`src/rtl/fetch_pkg.sv`:
```
// Shared types and constants for the instruction fetch controller.
package fetch_pkg;

  localparam int INSTR_WIDTH                = 32;
  localparam int DEFAULT_INSTRUCTION_OFFSET = 4;

  typedef enum logic [2:0] {
    IDLE,
    REQ,
    WAIT,
    HOLD,
    DRAIN
  } fetch_state_e;

endpackage

```
`src/rtl/fetch_ctrl.sv`:
```
// Single-outstanding instruction fetch controller: PC, request FSM and a
// one-entry instruction buffer toward decode, with branch redirect/squash.
module fetch_ctrl
  import fetch_pkg::*;
#(
  parameter int                   REG_WIDTH          = 9,
  parameter logic [REG_WIDTH-1:0] START_ADDR         = '0,
  parameter int                   INSTRUCTION_OFFSET = DEFAULT_INSTRUCTION_OFFSET
) (
  input  logic                   clk,
  input  logic                   reset,
  input  logic                   branch_taken,
  input  logic [REG_WIDTH-1:0]   branch_target,
  output logic                   imem_req,
  output logic [REG_WIDTH-1:0]   imem_addr,
  input  logic                   imem_gnt,
  input  logic                   imem_rvalid,
  input  logic [INSTR_WIDTH-1:0] imem_rdata,
  output logic                   instr_valid,
  output logic [INSTR_WIDTH-1:0] instr_data,
  output logic [REG_WIDTH-1:0]   instr_addr,
  input  logic                   instr_ready
);

  fetch_state_e           r_state;
  fetch_state_e           w_state_next;
  logic [REG_WIDTH-1:0]   r_fetch_pc;
  logic [REG_WIDTH-1:0]   w_fetch_pc_next;
  logic [INSTR_WIDTH-1:0] r_instr_data;
  logic [REG_WIDTH-1:0]   r_instr_addr;
  logic                   w_capture;
  logic [REG_WIDTH-1:0]   w_target_aligned;
  logic [REG_WIDTH-1:0]   w_pc_seq;

  // Targets are word aligned; sequential increment wraps at 2^REG_WIDTH.
  assign w_target_aligned = branch_target & ~REG_WIDTH'(3);
  assign w_pc_seq         = r_fetch_pc + REG_WIDTH'(INSTRUCTION_OFFSET);

  always_comb begin
    w_state_next    = r_state;
    w_fetch_pc_next = r_fetch_pc;
    w_capture       = 1'b0;
    case (r_state)
      IDLE: begin
        w_state_next = REQ;
        if (branch_taken) w_fetch_pc_next = w_target_aligned;
      end
      REQ: begin
        if (branch_taken) begin
          w_fetch_pc_next = w_target_aligned;
          w_state_next    = imem_gnt ? DRAIN : REQ;
        end else if (imem_gnt) begin
          w_state_next = WAIT;
        end
      end
      WAIT: begin
        if (branch_taken) begin
          w_fetch_pc_next = w_target_aligned;
          w_state_next    = imem_rvalid ? REQ : DRAIN;
        end else if (imem_rvalid) begin
          w_capture    = 1'b1;
          w_state_next = HOLD;
        end
      end
      HOLD: begin
        if (branch_taken) begin
          w_fetch_pc_next = w_target_aligned;
          w_state_next    = REQ;
        end else if (instr_ready) begin
          w_fetch_pc_next = w_pc_seq;
          w_state_next    = REQ;
        end
      end
      DRAIN: begin
        if (branch_taken) w_fetch_pc_next = w_target_aligned;
        // The stale response retires the outstanding request even if a new
        // branch lands in the same cycle; waiting longer would never end.
        if (imem_rvalid) w_state_next = REQ;
      end
      default: w_state_next = IDLE;
    endcase
  end

  always_ff @(posedge clk) begin
    if (reset) begin
      r_state      <= IDLE;
      r_fetch_pc   <= START_ADDR;
      r_instr_data <= '0;
      r_instr_addr <= START_ADDR;
    end else begin
      r_state    <= w_state_next;
      r_fetch_pc <= w_fetch_pc_next;
      if (w_capture) begin
        r_instr_data <= imem_rdata;
        r_instr_addr <= r_fetch_pc;
      end
    end
  end

  assign imem_req    = (r_state == REQ);
  assign imem_addr   = r_fetch_pc;
  assign instr_valid = (r_state == HOLD);
  assign instr_data  = r_instr_data;
  assign instr_addr  = r_instr_addr;

endmodule

```
`config.mk`:
```
export PLATFORM = asap7
export DESIGN_NAME = fetch_ctrl
export DESIGN_NICKNAME = d
export VERILOG_FILES = /design/src/rtl/fetch_pkg.sv /design/src/rtl/fetch_ctrl.sv
export SDC_FILE = /design/constraint.sdc
export NUM_CORES = 1
export LEC_CHECK = 0
export ABC_CLOCK_PERIOD_IN_PS = 164
export BUFFER_PORTS_ARGS = -buffer_cell BUFx2_ASAP7_75t_R
export CAP_MARGIN = 20
export CORE_ASPECT_RATIO = 1.5
export CORE_MARGIN = 2.5
export CORE_UTILIZATION = 40
export CORNER = BC
export CTS_BUF_LIST = BUFx8_ASAP7_75t_R
export CTS_CLUSTER_SIZE = 28
export DETAILED_ROUTE_END_ITERATION = 10
export PLACE_DENSITY = 0.78
export SLEW_MARGIN = 5
export SYNTH_ARGS = -nofsm -noshare
export SYNTH_HDL_FRONTEND = slang
export SYNTH_SLANG_ARGS = --single-unit
```
`constraint.sdc`:
```
# times in ps, capacitances in fF
create_clock -name clk -period 164 [get_ports clk]
set_input_delay 16.4 -clock clk [delete_from_list [all_inputs] [get_ports clk]]
set_output_delay 16.4 -clock clk [all_outputs]
set_load 1 [all_outputs]
```
==> results of run 1 <==
==> power by group through the flow <==
stage / Clock, mW / Sequential [mW] / Combinational, mW
after floorplan: 0 / 0.510 / 0.142
after global placement: 0 / 0.513 / 0.204
after detailed placement: 0 / 0.513 / 0.206
after CTS: 0.295 / 0.499 / 0.234
after global routing: 0.305 / 0.500 / 0.245
final: 0.291 / 0.499 / 0.234
==> registers in the layout, indices dropped and copies added (netlist names) <==
name        count
imem_addr       7
instr_addr      7
instr_data     32
r_state         3
==> metal layers <==
metal / up-vias / track usage (%) / routed length, µm / share of wire [%]
M7: - / 0 / 0 / 0
M6: 0 / 0 / 0 / 0
M5: 2 / 2.77 / 73 / 7.6
M4: 58 / 2.51 / 101 / 11
M3: 185 / 11.8 / 466 / 49
M2: 1521 / 10.2 / 315 / 33
M1: 1211 / - / - / -
==> cell type report <==
class | count | share of cell area, %
multi-input cells | 145 | 31.3
flip-flops and latches | 49 | 29.8
clock buffers | 5 | 1.82
repair buffers | 156 | 26.3
inverters | 55 | 5.18
tie cells | 4 | 0.364
well taps | 82 | 4.97
clock inverters | 3 | 0.273
==> placed cells by master (no fill, tap or decap), drive strengths merged, types with 5 or more instances in the layout <==
| cell type | count |
|---|---|
| INV | 58 |
| AO21 | 50 |
| NAND2 | 6 |
| AND3 | 11 |
| DFFHQN | 49 |
| BUF | 161 |
| OA211 | 41 |
| OA21 | 5 |
==> what timing repair did <==
action / 4_1_cts / 5_1_grt
hold buffers: 33 / 0
endpoints found under the setup margin: 46 / 50
gates resized for setup: 18 / 2
setup buffers: 5 / 0
cloned: 4 / 0
pin swaps: 9 / 1
hold endpoints to repair: 35 / 0
==> worst max-delay path by stage <==
stage	startpoint	endpoint	slack, ps	depth (start not counted)
floorplan	r_state[2]$_SDFFE_PP0P_	r_state[1]$_SDFFE_PP0P_	-7	7
global placement	r_state[2]$_SDFFE_PP0P_	instr_data[30]$_SDFFE_PP0P_	-13	5
detailed placement	r_state[2]$_SDFFE_PP0P_	instr_data[25]$_SDFFE_PP0P_	-14	5
CTS	r_state[0]$_SDFFE_PP0P_	instr_valid	-3	4
global route	r_state[0]$_SDFFE_PP0P_	instr_valid	-9	4
finish	r_state[2]$_SDFFE_PP0P_	r_state[1]$_SDFFE_PP0P_	-7	6
==> worst reg2reg max path, delay by kind of cell, from the launching register on <==
kind / cells / stage delay, ps
and+or+nand+nor: 2 / 46
DFF: 1 / 53
buffers and inverters: 2 / 23
AOI/OAI and AO/OA: 2 / 46
==> cell families after synthesis <==
logic type | count (synthesis) | synth area share [%]
compound gates | 111 | 34.4
buf+inv | 81 | 13.9
flops | 49 | 42.0
other cells | 1 | 0.129
simple gates | 34 | 9.55
==> PnR_summary.wiki, run 1 <==
{| class="wikitable"
! Metric !! Value
|-
| Run status || finished with violations
|-
| Failing checks || negative setup slack
|-
| Netlist area before placement || 34.0 µm²
|-
| Internal power || around 0.76 mW
|-
| Level count of the clock H-tree || 2
|-
| Vias in the first global route || 2906
|-
| Most numerous cell types in the synthesized netlist || INVx1_ASAP7_75t_R (53), AO21x1_ASAP7_75t_R (50), DFFHQNx1_ASAP7_75t_R (49)
|-
| Critical path peak fanout || 4
|-
| Maximum number of pins on one net before global-route repair || 41
|-
| Proportion of synthesized flip-flops having asynchronous set or reset || 0%
|-
| CP max stage cell || DFFHQNx2_ASAP7_75t_R
|-
| Port buffer count || 92
|-
| Floorplan die width || about 13 µm
|-
| Class of the most critical hold timing path || in -> reg
|-
| Final WS setup || -6.82 ps
|-
| Sequential area share after synthesis || 42.0%
|-
| Number of remaining DRC errors || 0
|-
| Power after layout || 1.02 mW
|-
| Total Routed Length || 957 µm
|-
| Initial Util || between 40% and 50%
|-
| Cells taking the most area after synthesis || DFFHQNx1_ASAP7_75t_R (42%), OA211x2_ASAP7_75t_R (14%), AO21x1_ASAP7_75t_R (13%), INVx1_ASAP7_75t_R (6.8%), BUFx2_ASAP7_75t_R (3.6%)
|-
| Cells after synthesis || 276
|-
| Reported leakage power || between 30 and 40 nW
|-
| Post-Layout Inst Area || between 40 and 50 µm²
|-
| Count of cells along the worst hold path || 3
|-
| Wire length of the first global-routing pass || 1480 µm
|-
| Cells after DPL || between 400 and 500
|-
| Max Clock Skew || 2.45 ps
|-
| Flip-flop and latch count after synthesis || 49
|-
| Y dimension of the die || 16.3 µm
|-
| Average wire per cell in the routed design || between 1.5 and 2 µm
|-
| Dominant cell type by area after synthesis || DFFHQNx1_ASAP7_75t_R
|-
| Multi-input gate area in the final layout || 15.0 µm²
|-
| Sink of the worst hold path || imem_addr[6]$_SDFFE_PP0P_
|-
| Worst endpoint data arrival time || around 210 ps
|-
| Final cell count without fillers || 499
|-
| Clk sink count || 49
|-
| Number of nets with antenna violations after detailed routing || 0
|-
| Fill cell instance count of the final layout || roughly 440
|-
| Iteration count of the initial detailed-routing pass || 2
|-
| Pins Over Slew Limit || 0
|-
| Endpoints failing hold || 0
|-
| Count of pins on the block boundary || 99
|-
| Via density per instance || between 5 and 6
|-
| Switching part of the total power || 26.0%
|-
| Peak clock frequency supported by timing || 5850 MHz
|-
| Critical Setup Path Class || reg -> reg
|-
| Critical path endpoint category || flop
|-
| Final core occ || about three fifths
|-
| CP max stage delay || 53 ps
|-
| Number of maximum-capacitance violations || 0
|-
| Layout net count || between 400 and 500
|-
| Footprint of the flip-flops and latches || 14.3 µm²
|-
| Placement row count || 41
|-
| Total global-route track usage || about 5.6%
|-
| Dpl hpwl || 721 µm
|-
| Diode count || 0
|-
| Share of cells above drive strength 1 || a little over half
|-
| Final total negative setup slack || -149 ps
|-
| Cell Chain, Critical Path || INVx5, OR4x1, BUFx3, OA21x2, AND3x1, AO221x2
|-
| Endpoint required time on the critical path || 199 ps
|-
| Max transition margin || 79.4%
|-
| Total buffers and inverters traversed by the critical path || 2
|-
| Setup slack after placement || -13.9 ps
|-
| Mean area per synthesized cell || approximately 0.12 µm²
|-
| Worst r2r dst || r_state[1]$_SDFFE_PP0P_
|-
| Total net switching power || 0.266 mW
|-
| Insertion delay of the later-clocked pin in the worst-skew pair || roughly 38 ps
|-
| Count of unique library cells instantiated by Yosys || 31
|-
| Crit share post-route || 104%
|-
| Pwr dens || about 21000 nW/µm²
|-
| Hold Path Origin || branch_target[6]
|-
| Reg2Reg Launch Point || r_state[2]$_SDFFE_PP0P_
|-
| Cell family contributing the most delay on the critical path || flip-flops
|-
| CTS Buffer Depth || 2
|-
| Core area || 82.5 µm²
|-
| Slew of the pin with the lowest slew margin || 66.1 ps
|-
| Yosys warning count || 1
|-
| Vias post-DR || 2977
|-
| Cell with the most instances after synthesis || INVx1_ASAP7_75t_R
|-
| Total CTS buffers || 5
|-
| Weighted congestion reported at the end of routability-driven placement || 0.529
|-
| Leading register cell type out of synthesis || DFFHQNx1_ASAP7_75t_R
|-
| Clock power frac || around 28%
|-
| Min cycle time layout || 171 ps
|-
| Iter 0 DRT Violations || 57
|-
| Post-Route Hold Slack || about 5.1 ps
|-
| Number of cells on the worst reg-to-reg path || 6
|-
| Area added between synthesis and finish || 41.3%
|-
| Overflow left after global routing || 0
|-
| Combinational group share of total power || roughly 23%
|-
| Synth top area share || 42.0%
|-
| Part of the total power dissipated in sequential elements || ~50%
|-
| Worst setup slack for register-to-register paths || -7 ps
|-
| Total of endpoints with negative setup slack in the final report || 47
|-
| Sort of element at the start of the critical path || flop
|-
| DIE AREA || 204 µm²
|-
| Peak VDD IR || approximately 5.8 mV
|-
| Root Driver || BUFx8_ASAP7_75t_R
|-
| Unrepaired setup endpoints after global routing || yes
|-
| Clock-pin transition on the worst setup and hold timing paths || about 15 ps
|-
| Dpl cell area || 43.4 µm²
|-
| CTS tree || done
|}
Power figures use the tool's default switching activity.
==> run 2: changes to the inputs <==
--- a/config.mk
+++ b/config.mk
@@ -5,17 +5,16 @@
 export SDC_FILE = /design/constraint.sdc
 export NUM_CORES = 1
 export LEC_CHECK = 0
-export ABC_CLOCK_PERIOD_IN_PS = 164
+export ABC_CLOCK_PERIOD_IN_PS = 180
 export BUFFER_PORTS_ARGS = -buffer_cell BUFx2_ASAP7_75t_R
 export CAP_MARGIN = 20
-export CORE_ASPECT_RATIO = 1.5
 export CORE_MARGIN = 2.5
 export CORE_UTILIZATION = 40
 export CORNER = BC
 export CTS_BUF_LIST = BUFx8_ASAP7_75t_R
 export CTS_CLUSTER_SIZE = 28
 export DETAILED_ROUTE_END_ITERATION = 10
-export PLACE_DENSITY = 0.78
+export PLACE_DENSITY = 0.75
 export SLEW_MARGIN = 5
 export SYNTH_ARGS = -nofsm -noshare
 export SYNTH_HDL_FRONTEND = slang
==> constraint.sdc (replaced) <==
# times in ps, capacitances in fF
create_clock -name clk -period 180 [get_ports clk]
set_input_delay 18 -clock clk [delete_from_list [all_inputs] [get_ports clk]]
set_output_delay 18 -clock clk [all_outputs]
set_load 1 [all_outputs]
==> PnR_summary.wiki, run 2 (synthesis results as in run 1) <==
{| class="wikitable"
! Metric !! Value
|-
| Count of cells along the worst hold path || 2 (-1)
|-
| Max Clock Skew || 2.64 ps (+0.190 ps)
|-
| Post-Route Hold Slack || 1.28 ps (-3.81 ps)
|-
| Reported leakage power || 30.8 nW (-10%)
|-
| Worst setup slack for register-to-register paths || 4 ps (+11 ps)
|-
| Worst r2r dst || instr_addr[8]$_SDFFE_PP0P_
|-
| Number of remaining DRC errors || 0 (unchanged)
|-
| Initial Util || 41.6% (+0.35 points)
|-
| Final core occ || 55.3% (-3.0 points)
|-
| Iter 0 DRT Violations || 95 (+67%)
|-
| Clock-pin transition on the worst setup and hold timing paths || 15 ps (about the same)
|-
| Number of cells on the worst reg-to-reg path || 5 (-1)
|-
| Pwr dens || 20800 nW/µm² (-2.1%)
|-
| Critical path endpoint category || flop
|-
| Area added between synthesis and finish || 32.9%
|-
| Number of flip-flops under the largest register name || 32 (unchanged)
|-
| Run status || finished clean
|-
| Total CTS buffers || 5 (unchanged)
|-
| Via density per instance || 6.22 (+4.3%)
|-
| Layout net count || 442 (-4.5%)
|-
| Footprint of the flip-flops and latches || 14.3 µm² (-0.20%)
|-
| Placement row count || 33 (-20%)
|-
| Fill cell instance count of the final layout || 470 (+6.1%)
|-
| Weighted congestion reported at the end of routability-driven placement || 0.514 (-2.9%)
|-
| Core area || 81.8 µm² (-0.85%)
|-
| Count of pins on the block boundary || 99 (unchanged)
|-
| Leading cell types in the layout, fill and taps excluded || BUFx2_ASAP7_75t_R (116), INVx1_ASAP7_75t_R (54), AO21x1_ASAP7_75t_R (50)
|-
| Pins Over Slew Limit || 0 (unchanged)
|-
| Y dimension of the die || 14.2 µm (-13%)
|-
| Total of endpoints with negative setup slack in the final report || 0 (-100%)
|-
| Vias post-DR || 2874 (-3.5%)
|-
| Floorplan die width || 14.2 µm (+14%)
|-
| Crit share post-route || 97.7% (-6.5 points)
|-
| Final cell count without fillers || 462 (-7.4%)
|-
| Sort of element at the start of the critical path || flop
|-
| Post-Layout Inst Area || 45.2 µm² (-5.9%)
|-
| Total global-route track usage || 5.20% (-0.41 points)
|-
| Number of nets with antenna violations after detailed routing || 0 (unchanged)
|-
| Worst endpoint data arrival time || 211 ps (+6 ps)
|-
| Dpl hpwl || 705 µm (-2.3%)
|-
| Diode count || 0 (unchanged)
|-
| Clk sink count || 49 (unchanged)
|-
| Class of the most critical hold timing path || in -> reg
|-
| Unrepaired setup endpoints after global routing || no
|-
| Critical Setup Path Class || reg -> reg
|-
| Vias in the first global route || 2625 (-9.7%)
|-
| Dpl cell area || 42.3 µm² (-2.6%)
|-
| Share of cells above drive strength 1 || 50.8% (-3.2 points)
|-
| Reg2Reg Launch Point || r_state[2]$_SDFFE_PP0P_
|-
| Number of maximum-capacitance violations || 0 (unchanged)
|-
| Max transition margin || 83.4% (+4.1 points)
|-
| Root Driver || BUFx8_ASAP7_75t_R
|-
| DIE AREA || 202 µm² (-0.94%)
|-
| Maximum number of pins on one net before global-route repair || 30 (-27%)
|-
| Slew of the pin with the lowest slew margin || 53.0 ps (-13.1 ps)
|-
| Min cycle time layout || 176 ps (+4.98 ps)
|-
| CTS Buffer Depth || 2 (unchanged)
|-
| Overflow left after global routing || 0 (unchanged)
|-
| Total Routed Length || 908 µm (-5.1%)
|-
| Final total negative setup slack || 0 ps (+149 ps)
|-
| Most common library cell in the layout ignoring fill and taps || BUFx2_ASAP7_75t_R
|-
| Level count of the clock H-tree || 2 (unchanged)
|-
| Multi-input gate area in the final layout || 15.0 µm² (-0.48%)
|-
| Insertion delay of the later-clocked pin in the worst-skew pair || 37 ps (about the same)
|-
| Port buffer count || 92 (unchanged)
|-
| Sink of the worst hold path || instr_data[24]$_SDFFE_PP0P_
|-
| Average wire per cell in the routed design || 1.97 µm (+2.5%)
|-
| Critical path peak fanout || 28 (+24)
|-
| Endpoint required time on the critical path || 215 ps (+17 ps)
|-
| Iteration count of the initial detailed-routing pass || 2 (unchanged)
|-
| Endpoints failing hold || 0 (unchanged)
|-
| CTS tree || done
|-
| Cells after DPL || 430 (-4.2%)
|-
| Hold Path Origin || imem_rdata[24]
|-
| Peak VDD IR || 7.10 mV (+23%)
|-
| Wire length of the first global-routing pass || 1350 µm (-8.9%)
|-
| Peak clock frequency supported by timing || 5690 MHz (-2.8%)
|}
[run 2: report_power, final]
group / total (mW) / leakage, nW / switching, mW / internal [mW]
Sequential: 0.453 / 8.09 / 0.0141 / 0.439
Combinational: 0.197 / 21.7 / 0.0891 / 0.108
Clock: 0.293 / 0.978 / 0.138 / 0.155
Total: 0.943 / 30.8 / 0.241 / 0.702
[run 2: routing by layer]
layer	GRT usage, %	vias to the layer above	part of all wire, %	wire length, µm
M7	0	-	0	0
M6	0	0	0	0
M5	2.53	0	7.5	68
M4	3.50	55	14	126
M3	8.69	176	42	380
M2	11.1	1474	37	332
M1	-	1169	-	-
[run 2: area by class of cell]
type                    count  share of cell area [%]
clock buffers               6                    2.32
flip-flops and latches     49                    31.6
multi-input cells         145                    33.1
clock inverters             2                   0.258
tie cells                   4                   0.387
inverters                  55                    5.48
repair buffers            135                    22.6
well taps                  66                    4.25
[run 2: how the worst max path moves through the flow]
| stage | from | to | slack, ps | cells past startpoint |
|---|---|---|---|---|
| finish | r_state[2]$_SDFFE_PP0P_ | instr_addr[8]$_SDFFE_PP0P_ | 4 | 5 |
| global route | r_state[0]$_SDFFE_PP0P_ | imem_addr[7]$_SDFFE_PP0P_ | 1 | 5 |
| CTS | r_state[2]$_SDFFE_PP0P_ | imem_addr[6]$_SDFFE_PP0P_ | 2 | 6 |
| detailed placement | r_state[2]$_SDFFE_PP0P_ | imem_addr[6]$_SDFFE_PP0P_ | -3 | 6 |
| global placement | r_state[2]$_SDFFE_PP0P_ | imem_addr[6]$_SDFFE_PP0P_ | -0.2 | 6 |
| floorplan | r_state[0]$_SDFFE_PP0P_ | imem_addr[3]$_SDFFE_PP0P_ | 7 | 6 |
[run 2: repair_timing]
action                     4_1_cts  5_1_grt
setup buffers                    0        0
hold endpoints to repair         6       19
gates resized for setup          0        1
hold buffers                     5       19
setup endpoints to repair        0       20
[run 2: worst max-delay path, stage by stage (launching register included)]
cell,delay [ps]
DFFHQNx2_ASAP7_75t_R,56
AND2x4_ASAP7_75t_R,23
AND3x4_ASAP7_75t_R,23
BUFx6f_ASAP7_75t_R,20
AO21x1_ASAP7_75t_R,19
OA211x2_ASAP7_75t_R,25
[run 2: per-stage QoR]
stage          total power, mW  setup slack (ps)
6_report                 0.943              4.21
5_1_grt                  0.970              1.25
4_1_cts                  0.940              2.22
3_5_place_dp             0.653             -2.87
3_3_place_gp             0.651            -0.177
2_1_floorplan            0.592              7.34
==> run 3: changes to the inputs <==
--- a/config.mk
+++ b/config.mk
@@ -5,6 +5,7 @@
 export SDC_FILE = /design/constraint.sdc
 export NUM_CORES = 1
 export LEC_CHECK = 0
+export ABC_AREA = 1
 export ABC_CLOCK_PERIOD_IN_PS = 180
 export BUFFER_PORTS_ARGS = -buffer_cell BUFx2_ASAP7_75t_R
 export CAP_MARGIN = 20
==> PnR_summary.wiki, run 3 <==
{| class="wikitable"
! Metric !! Value
|-
| Cells taking the most area after synthesis || DFFHQNx1_ASAP7_75t_R (39%), OA211x2_ASAP7_75t_R (12%), OR4x1_ASAP7_75t_R (9.2%), INVx1_ASAP7_75t_R (6.2%), NAND2x1_ASAP7_75t_R (5.0%)
|-
| Cells after DPL || 452 (+5.1%)
|-
| Slew of the pin with the lowest slew margin || 62.6 ps (+9.57 ps)
|-
| Leading register cell type out of synthesis || DFFHQNx1_ASAP7_75t_R
|-
| Vias post-DR || 2901 (+0.94%)
|-
| Total Routed Length || 932 µm (+2.6%)
|-
| Port buffer count || 92 (unchanged)
|-
| Clk sink count || 49 (unchanged)
|-
| Final WS setup || 6.91 ps (+2.70 ps)
|-
| Yosys warning count || 1 (unchanged)
|-
| Insertion delay of the later-clocked pin in the worst-skew pair || 38 ps (about the same)
|-
| Wire length on M4 || 164 µm (+30%)
|-
| Switching part of the total power || 29.8% (+4.3 points)
|-
| Most numerous cell types in the synthesized netlist || INVx1_ASAP7_75t_R (52), DFFHQNx1_ASAP7_75t_R (49), OA211x2_ASAP7_75t_R (39)
|-
| Endpoints failing hold || 0 (unchanged)
|-
| Sequential area share after synthesis || 38.9% (-3.1 points)
|-
| Internal power || 0.674 mW (-4.0%)
|-
| Number of nets with antenna violations after detailed routing || 0 (unchanged)
|-
| Peak VDD IR || 6.00 mV (-16%)
|-
| Total buffers and inverters traversed by the critical path || 3 (+2)
|-
| Area added between synthesis and finish || 29.2%
|-
| Final cell count without fillers || 463 (+0.22%)
|-
| Pwr dens || 20300 nW/µm² (-2.8%)
|-
| Root Driver || BUFx8_ASAP7_75t_R
|-
| Dpl hpwl || 734 µm (+4.2%)
|-
| Cell Chain, Critical Path || BUFx3, NAND3x1, BUFx3, NOR2x1, OAI21x1, INVx1, OAI21x1, AOI21x1
|-
| Critical Setup Path Class || reg -> reg
|-
| Synth top area share || 38.9% (-3.1 points)
|-
| Cells after synthesis || 294 (+6.5%)
|-
| Dominant cell type by area after synthesis || DFFHQNx1_ASAP7_75t_R
|-
| Power after layout || 0.961 mW (+1.9%)
|-
| Clock power frac || 29.1% (-2.0 points)
|-
| Worst setup slack for register-to-register paths || 7 ps (+3 ps)
|-
| Post-route M2 wirelength || 335 µm (+0.90%)
|-
| Count of pins on the block boundary || 99 (unchanged)
|-
| Total global-route track usage || 5.23% (+0.029 points)
|-
| Share of cells above drive strength 1 || 46.8% (-3.9 points)
|-
| Most common library cell in the layout ignoring fill and taps || BUFx2_ASAP7_75t_R
|-
| Class of the most critical hold timing path || in -> reg
|-
| Number of flip-flops under the largest register name || 32 (unchanged)
|-
| Diode count || 0 (unchanged)
|-
| Mean area per synthesized cell || 0.125 µm² (+1.2%)
|-
| Max transition margin || 80.4% (-3.0 points)
|-
| Wire length of the first global-routing pass || 1430 µm (+6.6%)
|-
| Critical path endpoint category || flop
|-
| Core area || 87.2 µm² (+6.7%)
|-
| Min cycle time layout || 173 ps (-2.70 ps)
|-
| Reported leakage power || 31.4 nW (+2.2%)
|-
| Weighted congestion reported at the end of routability-driven placement || 0.530 (+3.2%)
|-
| Setup slack after placement || 0.887 ps (+3.76 ps)
|-
| Maximum number of pins on one net before global-route repair || 38 (+27%)
|-
| Cell with the most instances after synthesis || INVx1_ASAP7_75t_R
|-
| Count of unique library cells instantiated by Yosys || 27 (-13%)
|-
| Flip-flop and latch count after synthesis || 49 (unchanged)
|-
| CTS Buffer Depth || 2 (unchanged)
|-
| Level count of the clock H-tree || 2 (unchanged)
|-
| Average wire per cell in the routed design || 2.01 µm (+2.4%)
|-
| Iter 0 DRT Violations || 95 (unchanged)
|-
| CP max stage delay || 48 ps (-8 ps)
|-
| Layout net count || 441 (-0.23%)
|-
| Y dimension of the die || 14.6 µm (+2.5%)
|-
| Floorplan die width || 14.6 µm (+2.5%)
|-
| Number of remaining DRC errors || 0 (unchanged)
|-
| Cell family contributing the most delay on the critical path || buffers and inverters
|-
| Leading cell types in the layout, fill and taps excluded || BUFx2_ASAP7_75t_R (93), INVx1_ASAP7_75t_R (53), DFFHQNx1_ASAP7_75t_R (47)
|-
| Unrepaired setup endpoints after global routing || no
|-
| Combinational group share of total power || 24.2% (+3.3 points)
|-
| Total of endpoints with negative setup slack in the final report || 0 (unchanged)
|-
| Crit share post-route || 96.2% (-1.5 points)
|-
| Max Clock Skew || 2.77 ps (+0.133 ps)
|-
| Vias in the first global route || 2822 (+7.5%)
|-
| Number of maximum-capacitance violations || 0 (unchanged)
|-
| Overflow left after global routing || 0 (unchanged)
|-
| Via density per instance || 6.27 (+0.72%)
|-
| Netlist area before placement || 36.7 µm² (+7.8%)
|-
| Routed wl M3 || 375 µm (-1.3%)
|-
| Critical path peak fanout || 3 (-89%)
|-
| Iteration count of the initial detailed-routing pass || 4 (+2)
|-
| DIE AREA || 213 µm² (+5.1%)
|-
| Part of the total power dissipated in sequential elements || 46.8% (-1.3 points)
|-
| Total net switching power || 0.287 mW (+19%)
|-
| Clock-pin transition on the worst setup and hold timing paths || 15 ps (about the same)
|-
| Total CTS buffers || 5 (unchanged)
|-
| Run status || finished clean
|-
| Sort of element at the start of the critical path || flop
|-
| Worst endpoint data arrival time || 207 ps (-4 ps)
|-
| CP max stage cell || DFFHQNx2_ASAP7_75t_R
|-
| CTS tree || done
|-
| Endpoint required time on the critical path || 214 ps (about the same)
|-
| Proportion of synthesized flip-flops having asynchronous set or reset || 0% (unchanged)
|-
| Initial Util || 42.1% (+0.46 points)
|-
| Peak clock frequency supported by timing || 5780 MHz (+1.6%)
|-
| Placement row count || 34 (+3.0%)
|-
| Final total negative setup slack || 0 ps (unchanged)
|-
| Pins Over Slew Limit || 0 (unchanged)
|}
run 3: power groups by stage:
stage	sequential [mW]	clock [mW]	combinational (mW)
CTS	0.450	0.285	0.233
global route	0.450	0.297	0.244
detailed placement	0.464	0	0.221
global placement	0.463	0	0.219
floorplan	0.465	0	0.157
finish	0.449	0.279	0.232
run 3: layout make-up:
class / count / area (µm²)
Inverter: 57 / 2.65
Fill cell: 471 / 39.8
Timing Repair Buffer: 115 / 9.17
Multi-Input combinational cell: 162 / 18.0
Tap cell: 68 / 1.98
Clock buffer: 5 / 0.875
Tie cell: 4 / 0.175
Sequential cell: 49 / 14.3
Clock inverter: 3 / 0.219
run 3: path summary, 6_finish.rpt:
path	startpoint	cells past startpoint	endpoint
worst min register to register	instr_data[31]$_SDFFE_PP0P_	2	instr_data[31]$_SDFFE_PP0P_
worst max register to register	r_state[0]$_SDFFE_PP0P_	8	r_state[0]$_SDFFE_PP0P_
worst min-delay path	branch_target[2]	4	imem_addr[2]$_SDFFE_PP0P_
worst max-delay path	r_state[0]$_SDFFE_PP0P_	8	r_state[0]$_SDFFE_PP0P_
run 3: what timing repair did:
item,4_1_cts,5_1_grt
setup buffers,1,1
hold buffers,1,0
cloned,0,0
pin swaps,0,1
setup endpoints to repair,1,3
hold endpoints to repair,7,0
gates resized for setup,4,0
run 3: cells by family after synthesis:
logic type	after synthesis	synth area share (%)
other	1	0.119
AOI/OAI and AO/OA	70	22.0
DFF	49	38.9
xor gates and xnor gates	2	0.874
buffers and inverters	82	12.5
and+or+nand+nor	90	25.6
run 3: layer usage:
layer | up-vias | part of all wire [%] | GRT usage, %
M7 | - | 0 | 0
M3 | 189 | 40 | 8.86
M1 | 1181 | - | -
M5 | 0 | 6.1 | 2.06
M6 | 0 | 0 | 0
M4 | 48 | 18 | 4.58
M2 | 1483 | 36 | 10.5
run 3: worst register-to-register path: cells and delay by family, from the launching register on:
kind | cells | stage delay [ps]
compound gates | 3 | 39
flops | 1 | 48
simple gates | 2 | 30
buf+inv | 3 | 53
run 3: metrics by stage:
step,util (%),instance area [µm²],hold slack [ps]
global placement,52.5,45.8,37.6
detailed placement,52.5,45.8,37.6
floorplan,-,37.0,31.8
CTS,54.3,47.3,6.50
finish,54.4,47.4,6.79
global route,54.4,47.4,6.50
